File: config.mk
export PLATFORM = ihp-sg13g2
export DESIGN_NAME = fetch_buffer
export DESIGN_NICKNAME = d
export VERILOG_FILES = /design/src/rtl/fetch_buffer.sv
export SDC_FILE = /design/constraint.sdc
export NUM_CORES = 1
export LEC_CHECK = 0
export BUFFER_PORTS_ARGS = -buffer_cell sg13g2_buf_2
export CAP_MARGIN = 20
export CORE_MARGIN = 25
export CORE_UTILIZATION = 28
export DETAILED_ROUTE_END_ITERATION = 12
export SKIP_LAST_GASP = 1
export SYNTH_ARGS = -nofsm -noshare
export SYNTH_HDL_FRONTEND = slang
export SYNTH_SLANG_ARGS = --single-unit
File: constraint.sdc
create_clock -name clk -period 2.85 [get_ports clk]
set_input_delay 0.1425 -clock clk [delete_from_list [all_inputs] [get_ports clk]]
set_output_delay 0.1425 -clock clk [all_outputs]
set_load 0.1 [all_outputs]
File: src/rtl/fetch_buffer.sv
// rtl/fetch_buffer.sv - instruction fetch front-end with in-order req/gnt/rvalid bus and a DEPTH-entry instr/PC FIFO
module fetch_buffer #(
   parameter int          DEPTH    = 4,
   parameter logic [31:0] RESET_PC = 32'h0000_0000
) (
   input  logic        clk,
   input  logic        reset,
   input  logic        PCSrcE,
   input  logic [31:0] PCTargetE,
   input  logic        StallD,
   output logic        imem_req,
   output logic [31:0] imem_addr,
   input  logic        imem_gnt,
   input  logic        imem_rvalid,
   input  logic [31:0] imem_rdata,
   output logic        ValidF,
   output logic [31:0] InstrF,
   output logic [31:0] PCF,
   output logic [31:0] PCPlus4F
);

   localparam int          PW      = $clog2(DEPTH);
   localparam int          CW      = $clog2(DEPTH + 1);
   localparam logic [CW:0] DEPTH_C = (CW + 1)'(DEPTH);
   localparam logic [CW-1:0] FULL  = CW'(DEPTH);
   localparam logic [31:0] NOP     = 32'h0000_0013;

   logic [31:0]   fetch_pc;
   logic [31:0]   resp_pc;
   logic [31:0]   instr_mem [DEPTH];
   logic [31:0]   pc_mem    [DEPTH];
   logic [PW-1:0] rd_ptr;
   logic [PW-1:0] wr_ptr;
   logic [CW-1:0] count;
   logic [CW-1:0] outstanding;
   logic [CW-1:0] drop_cnt;
   logic          run;
   logic          accept;
   logic          fill;
   logic          pop;
   logic [31:0]   target;
   logic [CW:0]   in_use;

   assign target    = PCTargetE & 32'hFFFF_FFFC;
   assign in_use    = {1'b0, count} + {1'b0, outstanding};
   // run holds off the first request until the first edge after reset release
   assign imem_req  = run & ~PCSrcE & (in_use < DEPTH_C);
   assign imem_addr = fetch_pc;
   assign accept    = imem_req & imem_gnt;
   assign fill      = imem_rvalid & ~PCSrcE & (drop_cnt == '0);
   assign pop       = ValidF & ~StallD & ~PCSrcE;

   assign ValidF   = (count != '0);
   assign InstrF   = ValidF ? instr_mem[rd_ptr] : NOP;
   assign PCF      = ValidF ? pc_mem[rd_ptr] : 32'd0;
   assign PCPlus4F = ValidF ? pc_mem[rd_ptr] + 32'd4 : 32'd0;

   always_ff @(posedge clk or negedge reset) begin
      if (!reset) begin
         run         <= 1'b0;
         fetch_pc    <= RESET_PC;
         resp_pc     <= RESET_PC;
         rd_ptr      <= '0;
         wr_ptr      <= '0;
         count       <= '0;
         outstanding <= '0;
         drop_cnt    <= '0;
      end else begin
         run <= 1'b1;
         if (PCSrcE) begin
            // every request still in flight belongs to the old stream
            fetch_pc    <= target;
            resp_pc     <= target;
            rd_ptr      <= wr_ptr;
            count       <= '0;
            outstanding <= outstanding - CW'(imem_rvalid);
            drop_cnt    <= outstanding - CW'(imem_rvalid);
         end else begin
            if (accept)
               fetch_pc <= fetch_pc + 32'd4;
            outstanding <= outstanding + CW'(accept) - CW'(imem_rvalid);
            if (imem_rvalid && drop_cnt != '0)
               drop_cnt <= drop_cnt - CW'(1);
            if (fill) begin
               wr_ptr  <= wr_ptr + PW'(1);
               resp_pc <= resp_pc + 32'd4;
            end
            if (pop)
               rd_ptr <= rd_ptr + PW'(1);
            count <= count + CW'(fill) - CW'(pop);
         end
      end
   end

   always_ff @(posedge clk) begin
      if (fill) begin
         instr_mem[wr_ptr] <= imem_rdata;
         pc_mem[wr_ptr]    <= resp_pc;
      end
   end

   assert property (@(posedge clk) disable iff (!reset) fill |-> (count != FULL));

endmodule

# Yosys cells after proc, flatten, opt, wreduce, memory -nomap -nowiden
# Memory sizes are Yosys's and may differ from the RTL's.
# Cells that the tools add are included.
op_classes:
  n_addsub: 12
  n_lt_le_gt_ge: 1
  mux: 15
  bitwise_logic: 9
  reduce_logical: 9
ops:
  columns: ["cell", "n"]
  rows:
  - ["$mux 32", 7]
  - ["$add 32x3->32 const B", 3]
  - ["$mux 3", 4]
  - ["$sub 3x1->3", 3]
  - ["$reduce_bool 2->1", 4]
  - ["$and 1x1->1", 7]
  - ["$add 3x1->3", 2]
  - ["$reduce_bool 3->1", 2]
  - ["$add 2x1->2 const B", 2]
  - ["$add 3x3->4", 1]
  - ["$lt 4x3->1 const B", 1]
  - ["$mux 2", 2]
  - ["$logic_not 3->1", 1]
  - ["$sub 3x1->3 const B", 1]
  - ["$mux 1", 2]
  - ["$not 1->1", 2]
  - ["$reduce_and 2->1", 1]
  - ["$logic_and 1x1->1", 1]
word_totals:
  regBits: 78
  ram_bits: 256
  inputBits: 70
  out_inout_bits: 130
  elab_cells: 56
  memories: 2
memory_table:
  columns: ["name", "depth", "width", "read_ports", "rd_ports_with_merged_regs", "wr", "line", "rtl"]
  rows:
  - ["instr_mem", 4, 32, 1, 0, 1, "30", "logic [31:0] instr_mem [DEPTH];"]
  - ["pc_mem", 4, 32, 1, 0, 1, "31", "logic [31:0] pc_mem [DEPTH];"]

# Longest topological paths before layout
# Gate-level depths: netlist (run 1).
depth:
  ltp_word: 7
  mapped_depth: 10
  mapped_depth_nobuf: 6

# Worst setup path before layout (run 1)
# No wires, ideal clock.
synth_timing:
  kind: "reg-to-output"
  from: "reg rd_ptr[0]"
  to: "out PCPlus4F[31]"
  t_arrival_ns: 1.912
  setup_slack_ns: 0.795
  stages_incl_launch_ff: 10
  n_path_buf: 3
  cell_sequence: "dfrbpq_1 -> buf_16 -> buf_4 -> mux4_1 -> nand3_1 -> nor4_1 -> nand3_1 -> buf_4 -> or3_1 -> a21oi_1"
synth_via:
  elab_chain_cells: 3
synth_lines:
  columns: ["element", "line", "rtl"]
  rows:
  - ["start: declaration", "32", "logic [PW-1:0] rd_ptr;"]
  - ["start signal: assignment", "74", "rd_ptr <= wr_ptr;"]
  - ["start signal: assignment", "89", "rd_ptr <= rd_ptr + PW'(1);"]
  - ["$mem_v2 4x32", null, null]
  - ["$add 32x3->32", "56", "assign PCPlus4F = ValidF ? pc_mem[rd_ptr] + 32'd4 : 32'd0;"]
  - ["$mux 32", "56", null]
  - ["end: declaration", "19", "output logic [31:0] PCPlus4F"]
# No other way between the ends.

# Final worst setup path (run 1)
layout_timing:
  from: "reg rd_ptr[0]"
  to: "out PCPlus4F[21]"
# Same word-level chain as after synthesis.

==> metrics.md, run 1 <==
| Metric | Value |
|---|---|
| Critical Path RT | `2.71 ns` |
| Share of the synthesized area in the top cell type | `54.3%` |
| Maximum fanout along the worst path | `7` |
| First-pass GRT wire length | `91000 um` |
| Worst setup path end | `PCPlus4F[21]` |
| Leakage power | `4.40 uW` |
| Largest cells by area after synthesis | `dfrbpq_1 (54%), mux2_1 (16%), mux4_1 (8.1%)` |
| CP max-delay cell | `mux4_1` |
| Main synth FF type | `dfrbpq_1` |
| Synthesis-stage register bit count | `322` |
| Finished Core Util | `35.2%` |
| Register area share after synthesis | `54.3%` |
| Routed WL per cell | `approximately 34 um` |
| Diodes inserted | `0` |
| Clock Skew | `~0.0070 ns` |
| Net Sw Frac | `24.3%` |
| NetSw | `4390 uW` |
| RSZ-0062 raised after global routing | `yes` |
| Number of nets in the layout | `1862` |
| Drt pass-1 iters | `4` |
| Fmax | `about 380 MHz` |
| Row cnt | `84` |
| Setup crit start | `rd_ptr[0]` |
| Tmin final | `about 2.6 ns` |
| Port Buffers | `191` |
| Die ar. | `139000 um^2` |
| Area leader, netlist | `dfrbpq_1` |
| Vias | `10700` |
| CTS Buffer Depth | `3` |
| GP Congestion | `0.574` |
| Share of power burned in registers | `49.1%` |
| Warnings from Yosys | `1` |
| Worst EP arrival | `2.47 ns` |
| # placed instances | `1739` |
| Clock share of power | `between 20% and 30%` |
| Vias in the first global route | `~12000` |
| Num CTS Buffers | `50` |
| Worst-path clk slew | `~0.030 ns` |
| Area Overhead vs Synth | `23.7%` |
| Remaining DRCs | `0` |
| Critical path's most frequent cell | `nand3_1` |
| Min-delay worst type | `in2async` |
| Root cell of the clock tree | `buf_16` |
| Normalized max-slew margin | `around four fifths` |
| Final Cycle Share | `about nine tenths` |
| Initial core utilization | `between 20% and 30%` |
| Combinational Power Share | `26.6%` |
| Maximum VDD drop | `approximately 5.3 mV` |
| H-tree depth | `3` |
| Synth cell count leaders | `dfrbpq_1 (322), mux2_1 (257), buf_1 (82)` |
| Post-cts hold buffer count | `0` |
| Final setup TNS | `0 ns` |
| Dpl hpwl | `48400 um` |
| Die Width | `372 um` |
| Critical Path Start Type | `register` |
| Most common cell in the netlist | `dfrbpq_1` |
| R2r setup slk | `between 0.8 and 0.9 ns` |
| Tap cell count | `0` |
| Vias per inst | `between 5 and 6` |
| Largest net degree at the start of global routing | `9` |
| Worst r2r src | `drop_cnt[1]` |
| Crit end category | `primary output` |
| CTS Sinks | `322` |
| Average cell area after synthesis | `between 20 and 25 um^2` |
| Max-fanout violation count | `0` |
| Distinct cell type count after synthesis | `37` |
| Internal cell power | `13700 uW` |
| Critical path class | `reg2out` |
| Cell Pwr Density | `503 nW/um^2` |
| Netlist area before placement | `29100 um^2` |
| Fin. Hold Viols | `0` |
| Status | `completed` |
| Path depth of the worst reg2reg path | `8` |
| Core area | `102000 um^2` |
| Worst-Margin Slew | `0.517 ns` |
| Finished Layout Cells | `1798` |
| Clock Latency Late Sink | `0.28 ns` |
| Total Wirelength | `about 60000 um` |
| GRT Residual Overflow | `0` |
| Final setup viols | `0` |
| Layout cell share with drive strength beyond 1 | `15.6%` |
| GRT Overall Usage | `5.73%` |
| Cells after Synth | `1296` |
| Max stage delay on crit path | `0.38 ns` |
| R2r endpoint | `instr_mem[1][30]` |
| CTS tree | `done` |
| Die height | `372 um` |
| Max-slew violations | `0` |
| Initial antenna violation count | `0` |
| Worst-path cell chain | `buf_1 > mux4_1 > nand3_1 > nor3_2 > nand3_1 > xnor2_1 > and2_1 > buf_16` |
| # IOs | `200` |
| Antenna viol nets, final | `0` |
| DRT iter0 DRCs | `approximately 460` |
| Max Cap Viol | `0` |
[worst max-delay path, delay by kind of cell (launching register included)]
kind	cells	cell delay, ns
xor gates and xnor gates	1	0.32
buffers and inverters	2	0.46
DFF	1	0.26
muxes	1	0.38
and+or+nand+nor	4	0.75
[repair_timing]
action	4_1_cts	5_1_grt
gates resized for setup	1	2
setup endpoints to repair	1	8
pin swaps	0	2
setup buffers	0	1
[cells in the final DEF, fill, tap and decap left out]
master | synthesis | final
buf_4 | 6 | 4
nor4_2 | 1 | 1
nand2b_1 | 9 | 9
or4_1 | 2 | 2
a21o_1 | 6 | 6
a221oi_1 | 1 | 1
nand2_1 | 69 | 68
nor2b_2 | 1 | 1
a21oi_1 | 22 | 22
nor2_1 | 56 | 56
o21ai_1 | 54 | 54
tielo | 1 | 6
nand2_2 | 1 | 2
nor3_1 | 12 | 12
and4_1 | 5 | 5
buf_2 | 32 | 184
mux2_1 | 257 | 257
tiehi | 1 | 249
and2_1 | 16 | 16
mux4_1 | 62 | 62
and3_1 | 5 | 5
nand3b_1 | 6 | 6
buf_1 | 82 | 104
or3_1 | 3 | 3
nand4_1 | 37 | 37
xor2_1 | 37 | 37
xnor2_1 | 35 | 35
inv_1 | 21 | 21
dfrbpq_1 | 322 | 322
nor2_2 | 5 | 5
buf_8 | 3 | 1
nor4_1 | 12 | 12
nand3_1 | 44 | 44
buf_16 | 2 | 81
or2_1 | 5 | 5
nor2b_1 | 61 | 61
nor3_2 | 2 | 2
[power by group through the flow]
stage,clock [uW],combinational (uW),sequential (uW)
2_1_floorplan,0,3700,8790
3_3_place_gp,0,4770,8860
3_5_place_dp,0,4840,8930
4_1_cts,4430,4870,8880
5_1_grt,4600,5140,8990
6_report,4390,4810,8880
[sequential cells by signal, summed over array words and instances (netlist names), 2 cells and up]
name         flops
wr_ptr           2
imem_addr       30
resp_pc         30
rd_ptr           2
instr_mem      128
drop_cnt         3
count            3
outstanding      3
pc_mem         120
[kinds of logic after synthesis]
kind of cell | count (synthesis) | share of synthesized area (%)
xor+xnor | 72 | 3.59
flops | 322 | 54.3
other cells | 2 | 0.0499
buf+inv | 146 | 4.29
simple gates | 352 | 11.0
compound gates | 83 | 2.68
mux | 319 | 24.2
[cell type report]
| cell class | instances | area [um^2] |
|---|---|---|
| fillers | 6258 | 66200 |
| multi-input cells | 826 | 12000 |
| repair buffers | 316 | 3550 |
| tie cells | 255 | 1850 |
| inverters | 21 | 114 |
| flip-flops and latches | 322 | 15800 |
| clock buffers | 58 | 2630 |
[stage by stage]
stage,setup WS (ns),instance area [um^2],hold WS (ns),power [uW]
2_1_floorplan,0.795,30900,0.240,12500
3_3_place_gp,0.390,33300,0.271,13600
3_5_place_dp,0.328,33300,0.280,13800
4_1_cts,0.0775,35900,0.0201,18200
5_1_grt,-0.0311,36000,0.0271,18700
6_report,0.236,36000,0.0613,18100
[how the worst min path moves through the flow]
stage,cells after the start,to,startpoint,slack [ns]
after floorplan,0,count[0],reset,0.24
after global placement,2,pc_mem[3][17],pc_mem[3][17],0.27
after detailed placement,2,pc_mem[3][5],pc_mem[3][5],0.28
after CTS,3,resp_pc[6],PCTargetE[6],0.02
after global routing,1,imem_addr[28],reset,0.03
final,1,imem_addr[28],reset,0.06
[routing by layer]
| layer | global-route usage (%) | wire length (um) |
|---|---|---|
| Metal4 | 0 | 508 |
| Metal3 | 11.2 | 32800 |
| Metal2 | 11.7 | 28100 |
| Metal5 | 0 | 0 |
(Power assumes the default switching activity.)
==> run 2: changes to the inputs <==
--- a/config.mk
+++ b/config.mk
@@ -5,11 +5,12 @@
 export SDC_FILE = /design/constraint.sdc
 export NUM_CORES = 1
 export LEC_CHECK = 0
-export BUFFER_PORTS_ARGS = -buffer_cell sg13g2_buf_2
+export BUFFER_PORTS_ARGS = -buffer_cell sg13g2_buf_1
 export CAP_MARGIN = 20
 export CORE_MARGIN = 25
-export CORE_UTILIZATION = 28
+export CORE_UTILIZATION = 45
 export DETAILED_ROUTE_END_ITERATION = 12
+export PLACE_DENSITY = 0.66
 export SKIP_LAST_GASP = 1
 export SYNTH_ARGS = -nofsm -noshare
 export SYNTH_HDL_FRONTEND = slang
==> run 2 against run 1 <==
  * Global-route usage rose by 1.9 points
  * Register-to-register slack improved by 0.06 ns
  * Design area fell by 2.3%
  * Sequential power barely moved
  * Combinational power fell by 5.2%
  * Utilization rose by 20 points
  * Clock skew rose by 0.0032 ns
  * Sequential cell count did not move
==> metrics.md, run 2 (synthesis gave the netlist of run 1 again) <==
| Metric | Value |
|---|---|
| Final setup viols | `0 (unchanged)` |
| Antenna viol nets, final | `0 (unchanged)` |
| Final setup TNS | `0 ns (unchanged)` |
| Tot Pwr | `17500 uW (was 18100 uW)` |
| # IOs | `200 (unchanged)` |
| Crit end category | `primary output (unchanged)` |
| Critical Path Start Type | `register (unchanged)` |
| Hold slack | `0.0218 ns (was 0.0613 ns)` |
| First-pass GRT wire length | `83800 um (was 91000 um)` |
| Sequential Area | `15800 um^2 (unchanged)` |
| Fin. Hold Viols | `0 (unchanged)` |
| Maximum fanout along the worst path | `8 (was 7)` |
| Max-slew violations | `0 (unchanged)` |
| Initial core utilization | `46.0% (was 28.5%)` |
| Area Overhead vs Synth | `20.8% (was 23.7%)` |
| Routed WL per cell | `29.8 um (was 34.1 um)` |
| GP Congestion | `0.555 (was 0.574)` |
| HP Start | `PCTargetE[18]` |
| Total Wirelength | `53800 um (was 61400 um)` |
| Die height | `304 um (was 372 um)` |
| Diodes inserted | `0 (unchanged)` |
| Vias | `10500 (was 10700)` |
| Finished Layout Cells | `1805 (was 1798)` |
| Die ar. | `92500 um^2 (was 139000 um^2)` |
| RSZ-0062 raised after global routing | `no (was yes)` |
| Core area | `63200 um^2 (was 102000 um^2)` |
| Number of nets in the layout | `1869 (was 1862)` |
| Tap cell count | `0 (unchanged)` |
| Path depth of the worst reg2reg path | `7 (was 8)` |
| Drt pass-1 iters | `4 (unchanged)` |
| Worst EP arrival | `2.51 ns (was 2.47 ns)` |
| DRT iter0 DRCs | `444 (was 463)` |
| Leakage power | `2.00 uW (was 4.40 uW)` |
| H-tree depth | `3 (unchanged)` |
| CTS Buffer Depth | `3 (unchanged)` |
| Maximum VDD drop | `8.35 mV (was 5.27 mV)` |
| Critical path class | `reg2out (unchanged)` |
| Final Cycle Share | `92.9% (was 91.7%)` |
| Status | `completed (unchanged)` |
| Design area | `35100 um^2 (was 36000 um^2)` |
| Worst-path clk slew | `0.03 ns (about the same)` |
| Initial antenna violation count | `0 (unchanged)` |
| CTS Sinks | `322 (unchanged)` |
| # placed instances | `1740 (was 1739)` |
| CTS tree | `done (unchanged)` |
| Vias per inst | `5.79 (was 5.95)` |
| Num CTS Buffers | `50 (unchanged)` |
| Biggest regs | `instr_mem: 128 flops, pc_mem: 120 flops (unchanged)` |
| Setup crit start | `rd_ptr[0] (unchanged)` |
| Most flops, register | `instr_mem (unchanged)` |
| Clock Skew | `0.0102 ns (was 0.00696 ns)` |
| Max Cap Viol | `0 (unchanged)` |
| Post-CTS Setup Inserts | `0 (unchanged)` |
| Fill cells | `3225 (was 6258)` |
| Placed Area | `32600 um^2 (was 33300 um^2)` |
| Tmin final | `2.65 ns (was 2.61 ns)` |
| GRT Residual Overflow | `0 (unchanged)` |
| Most common cell after layout, fill and taps aside | `dfrbpq_1 (unchanged)` |
| Min-delay worst type | `in2reg (was in2async)` |
| Die Width | `304 um (was 372 um)` |
| Vias in the first global route | `11600 (was 11900)` |
| Row cnt | `66 (was 84)` |
| Largest net degree at the start of global routing | `9 (unchanged)` |
| Largest register FFs | `128 (unchanged)` |
| Remaining DRCs | `0 (unchanged)` |
| Critical Path RT | `2.71 ns (about the same)` |
| Port Buffers | `191 (unchanged)` |
| Most frequent cells in the layout | `dfrbpq_1 (322), buf_1 (263), mux2_1 (257), tiehi (249), nand2_1 (69) (was dfrbpq_1 (322), mux2_1 (257), tiehi (249), buf_2 (184), buf_1 (104))` |
| Max-fanout violation count | `0 (unchanged)` |
| Worst-Margin Slew | `0.513 ns (was 0.517 ns)` |
| Fmax | `377 MHz (was 383 MHz)` |
| Normalized max-slew margin | `79.5% (was 79.4%)` |
| Footprint of the multi-input gates | `12000 um^2 (about the same)` |
| Worst r2r src | `drop_cnt[1] (unchanged)` |
| Hold path depth | `3` |
| Dpl hpwl | `42400 um (was 48400 um)` |
| Root cell of the clock tree | `buf_8 (was buf_16)` |
| Cell Pwr Density | `498 nW/um^2 (was 503 nW/um^2)` |
| Layout cell share with drive strength beyond 1 | `6.70% (was 15.6%)` |
| Clock Latency Late Sink | `0.32 ns (was 0.28 ns)` |
| GRT Overall Usage | `7.58% (was 5.73%)` |
## run 2: cell types whose count changed in the layout (fill, tap and decap cells not counted)
cell	delta
dlygate4sd3_1	+7
buf_4	+1
buf_8	+35
buf_2	-163
nand2_2	-1
buf_1	+159
buf_16	-32
nand2_1	+1
## run 2: through the flow
| step | util, % | setup WS, ns |
|---|---|---|
| finish | 55.6 | 0.201 |
| detailed placement | 51.5 | 0.429 |
| global route | 55.6 | 0.00745 |
| CTS | 55.5 | 0.0685 |
| global placement | 51.5 | 0.469 |
| floorplan | - | 0.795 |
## run 2: critical path, cell delays in order (launching register included)
cell and delay [ns]:
dfrbpq_1 0.32, buf_2 0.26, buf_1 0.23, mux4_1 0.26, nand3_1 0.19, nor3_2 0.23
nand3_1 0.14, xnor2_1 0.27, and2_1 0.17, buf_8 0.11
## run 2: repair_timing
item / in CTS / in global routing
gates resized for setup: 0 / 1
setup endpoints to repair: 0 / 3
hold endpoints to repair: 8 / 1
hold buffers: 6 / 1
## run 2: metal layers
metal | GRT usage (%) | wire length, um | vias up
Metal3 | 13.4 | 26200 | 80
Metal1 | - | - | 5649
Metal4 | 0 | 489 | 0
Metal5 | 0 | 0 | -
Metal2 | 17.3 | 27100 | 4722
## run 2: area by class of cell
| class | instances | share of cell area [%] |
|---|---|---|
| clock buffer | 58 | 6.93 |
| inverter | 21 | 0.325 |
| multi-input combinational | 826 | 34.3 |
| sequential | 322 | 44.9 |
| tie | 255 | 5.27 |
| timing repair buffer | 323 | 8.32 |
## run 2: worst paths after layout
check	end	slack, ns
min	resp_pc[18]	0.02
min in group asynchronous	imem_addr[25]	0.16
max in group asynchronous	resp_pc[9]	1.96
max reg2reg	resp_pc[30]	0.94
min reg2reg	pc_mem[3][17]	0.29
max	PCPlus4F[21]	0.20
## run 2: where the power goes
part,internal (uW),switching (uW)
clock network,2710,1360
registers,8250,607
logic,2370,2180
==> run 3: changes to the inputs <==
==> constraint.sdc (replaced) <==
create_clock -name clk -period 3 [get_ports clk]
set_input_delay 0.15 -clock clk [delete_from_list [all_inputs] [get_ports clk]]
set_output_delay 0.15 -clock clk [all_outputs]
set_load 0.1 [all_outputs]
==> run 3 against run 2 <==
  * Clock-buffer cell count is the same
  * Routed wire length is 1.1% higher
  * First-iteration DRC count increased by 5.0%
==> metrics.md, run 3 (synthesis gave the netlist of run 1 again) <==
| Metric | Value |
|---|---|
| GR Layer Usage Metal3 | `13.3% (was 13.4%)` |
| Share of power burned in registers | `50.7% (about the same)` |
| Num CTS Buffers | `50 (unchanged)` |
| Diodes inserted | `0 (unchanged)` |
| Critical path's most frequent cell | `buf_1 (was nand3_1)` |
| Normalized max-slew margin | `56.3% (was 79.5%)` |
| Layout cell share with drive strength beyond 1 | `6.56% (was 6.70%)` |
| Crit end category | `primary output (unchanged)` |
| Die height | `304 um (unchanged)` |
| NetSw | `3940 uW (was 4150 uW)` |
| Tot Pwr | `16600 uW (was 17500 uW)` |
| CTS tree | `done (unchanged)` |
| Fin. Hold Viols | `0 (unchanged)` |
| Max-slew violations | `0 (unchanged)` |
| Clock Latency Late Sink | `0.32 ns (about the same)` |
| Number of nets in the layout | `1879 (was 1869)` |
| Net Sw Frac | `23.7% (about the same)` |
| Worst-Margin Slew | `1.10 ns (was 0.513 ns)` |
| Vias in the first global route | `11500 (was 11600)` |
| Tap cell count | `0 (unchanged)` |
| Final Cycle Share | `around 92%` |
| # IOs | `200 (unchanged)` |
| Final setup viols | `0 (unchanged)` |
| Max-fanout violation count | `0 (unchanged)` |
| Die ar. | `92500 um^2 (unchanged)` |
| GRT Residual Overflow | `0 (unchanged)` |
| GRT Overall Usage | `7.54% (was 7.58%)` |
| Total Wirelength | `54300 um (was 53800 um)` |
| Initial core utilization | `46.0% (unchanged)` |
| Most frequent cells in the layout | `dfrbpq_1 (322), buf_1 (275), mux2_1 (257), tiehi (249), nand2_1 (69) (was dfrbpq_1 (322), buf_1 (263), mux2_1 (257), tiehi (249), nand2_1 (69))` |
| Max Cap Viol | `0 (unchanged)` |
| GR Layer Usage Metal4 | `0% (unchanged)` |
| Critical path class | `reg2out (unchanged)` |
| Vias | `10600 (was 10500)` |
| Leakage power | `1.99 uW (was 2.00 uW)` |
| Maximum fanout along the worst path | `8 (unchanged)` |
| Routing usage on Metal2 | `17.2% (was 17.3%)` |
| Top cell family by delay on the critical path | `buffers and inverters (was simple AND/OR/NAND/NOR gates)` |
| Gr busiest metal | `Metal2 (unchanged)` |
| Critical Path Start Type | `register (unchanged)` |
| Root cell of the clock tree | `buf_8 (unchanged)` |
| CP Buf/Inv Count | `4 (was 3)` |
| Area Overhead vs Synth | `21.3% (was 20.8%)` |
| Cell Pwr Density | `472 nW/um^2 (was 498 nW/um^2)` |
| Dpl hpwl | `43000 um (was 42400 um)` |
| Most common cell after layout, fill and taps aside | `dfrbpq_1 (unchanged)` |
| Internal cell power | `12700 uW (was 13300 uW)` |
| CTS Sinks | `322 (unchanged)` |
| Tmin final | `between 2 and 3 ns` |
| H-tree depth | `3 (unchanged)` |
| Final setup TNS | `0 ns (unchanged)` |
| Status | `completed (unchanged)` |
| CP max-delay cell | `buf_1 (was dfrbpq_1)` |
| Drt pass-1 iters | `4 (unchanged)` |
| Vias per inst | `5.83 (was 5.79)` |
| Remaining DRCs | `0 (unchanged)` |
| GP Congestion | `0.553 (was 0.555)` |
| Worst-path clk slew | `0.03 ns (about the same)` |
| RSZ-0062 raised after global routing | `no (unchanged)` |
| Most flops, register | `instr_mem (unchanged)` |
| Core area | `63200 um^2 (unchanged)` |
| Fmax | `~360 MHz` |
| Port Buffers | `191 (unchanged)` |
| Biggest regs | `instr_mem: 128 flops, pc_mem: 120 flops (unchanged)` |
| Critical Path RT | `2.85 ns (was 2.71 ns)` |
| Max stage delay on crit path | `0.35 ns (was 0.32 ns)` |
| Clock share of power | `23.2% (was 23.3%)` |
| First-pass GRT wire length | `82400 um (was 83800 um)` |
| Largest register FFs | `128 (unchanged)` |
| Combinational Power Share | `26.2% (was 26.1%)` |
| DRT iter0 DRCs | `466 (was 444)` |
| Clock Skew | `0.00854 ns (was 0.0102 ns)` |
| Row cnt | `66 (unchanged)` |
| Antenna viol nets, final | `0 (unchanged)` |
| Routed WL per cell | `29.9 um (was 29.8 um)` |
| Maximum VDD drop | `6.24 mV (was 8.35 mV)` |
| Initial antenna violation count | `1 (was 0)` |
| CTS Buffer Depth | `3 (unchanged)` |
| Resized cells post-CTS | `0 (unchanged)` |
| Die Width | `304 um (unchanged)` |
| Min-delay worst type | `in2reg (unchanged)` |
| Largest net degree at the start of global routing | `9 (unchanged)` |
| Worst-path cell chain | `buf_2 > buf_1 > buf_1 > mux4_1 > nand2_1 > nor4_1 > nand3_1 > or3_1 > a21oi_1 > buf_8 (was buf_2 > buf_1 > mux4_1 > nand3_1 > nor3_2 > nand3_1 > xnor2_1 > and2_1 > buf_8)` |
| Worst EP arrival | `2.60 ns (was 2.51 ns)` |
## run 3: cell types whose count changed in the layout (fill, tap and decap cells not counted)
cell   change
buf_1     +12
buf_2      -3
buf_4      -4
buf_8      +5
## run 3: power by group through the flow
stage	combinational [uW]	sequential, uW	clock, uW
after floorplan	3520	8350	0
after global placement	4320	8440	0
after detailed placement	4370	8490	0
after CTS	4390	8440	3900
after global routing	4650	8550	4070
final	4350	8430	3860
## run 3: final cells by class
cell class / instances / area (um^2)
fillers: 3269 / 28000
flip-flops and latches: 322 / 15800
multi-input cells: 826 / 12000
repair buffers: 333 / 3040
clock buffers: 58 / 2430
tie cells: 255 / 1850
inverters: 21 / 114
## run 3: worst reg2reg max path: stages (launching register included)
cell and delay [ns]:
dfrbpq_1 0.19, nor2_1 0.17, nand2_2 0.14, nor2_1 0.19, nand2_1 0.13, nor2_1 0.34, buf_8 0.19, buf_1 0.26
mux2_1 0.23
## run 3: routing by layer
layer   routed length (um)  up-vias  part of all wire, %
Metal5                   0        -                    0
Metal4                 440        0                 0.81
Metal3               26800       96                   49
Metal2               27100     4813                   50
Metal1                   -     5671                    -
## run 3: path summary, 6_finish.rpt
kind | slack, ns | from | cells past startpoint | to
worst max register to register | 1.05 | drop_cnt[1] | 8 | pc_mem[1][3]
min in group asynchronous | 0.18 | reset | 1 | imem_addr[26]
worst max-delay path | 0.25 | rd_ptr[0] | 10 | PCPlus4F[31]
worst min register to register | 0.28 | pc_mem[2][5] | 2 | pc_mem[2][5]
max in group asynchronous | 2.06 | reset | 5 | resp_pc[8]
worst min-delay path | 0.03 | PCTargetE[16] | 3 | imem_addr[16]
## run 3: through the flow
step	utilization [%]	cells	instance area, um^2	worst slack, ns	hold slack [ns]
finish	55.8	1815	35300	0.251	0.0278
global route	55.8	1815	35300	0.00782	0.00205
CTS	55.6	1809	35200	0.0773	0.00191
detailed placement	51.6	1746	32600	0.443	0.278
global placement	51.6	1746	32600	0.484	0.271
floorplan	-	1549	30900	0.938	0.247
## run 3: timing repair
action | in CTS | in global routing
endpoints found under the setup margin | 0 | 3
setup buffers | 0 | 4
hold endpoints to repair | 7 | 2
hold buffers | 5 | 2
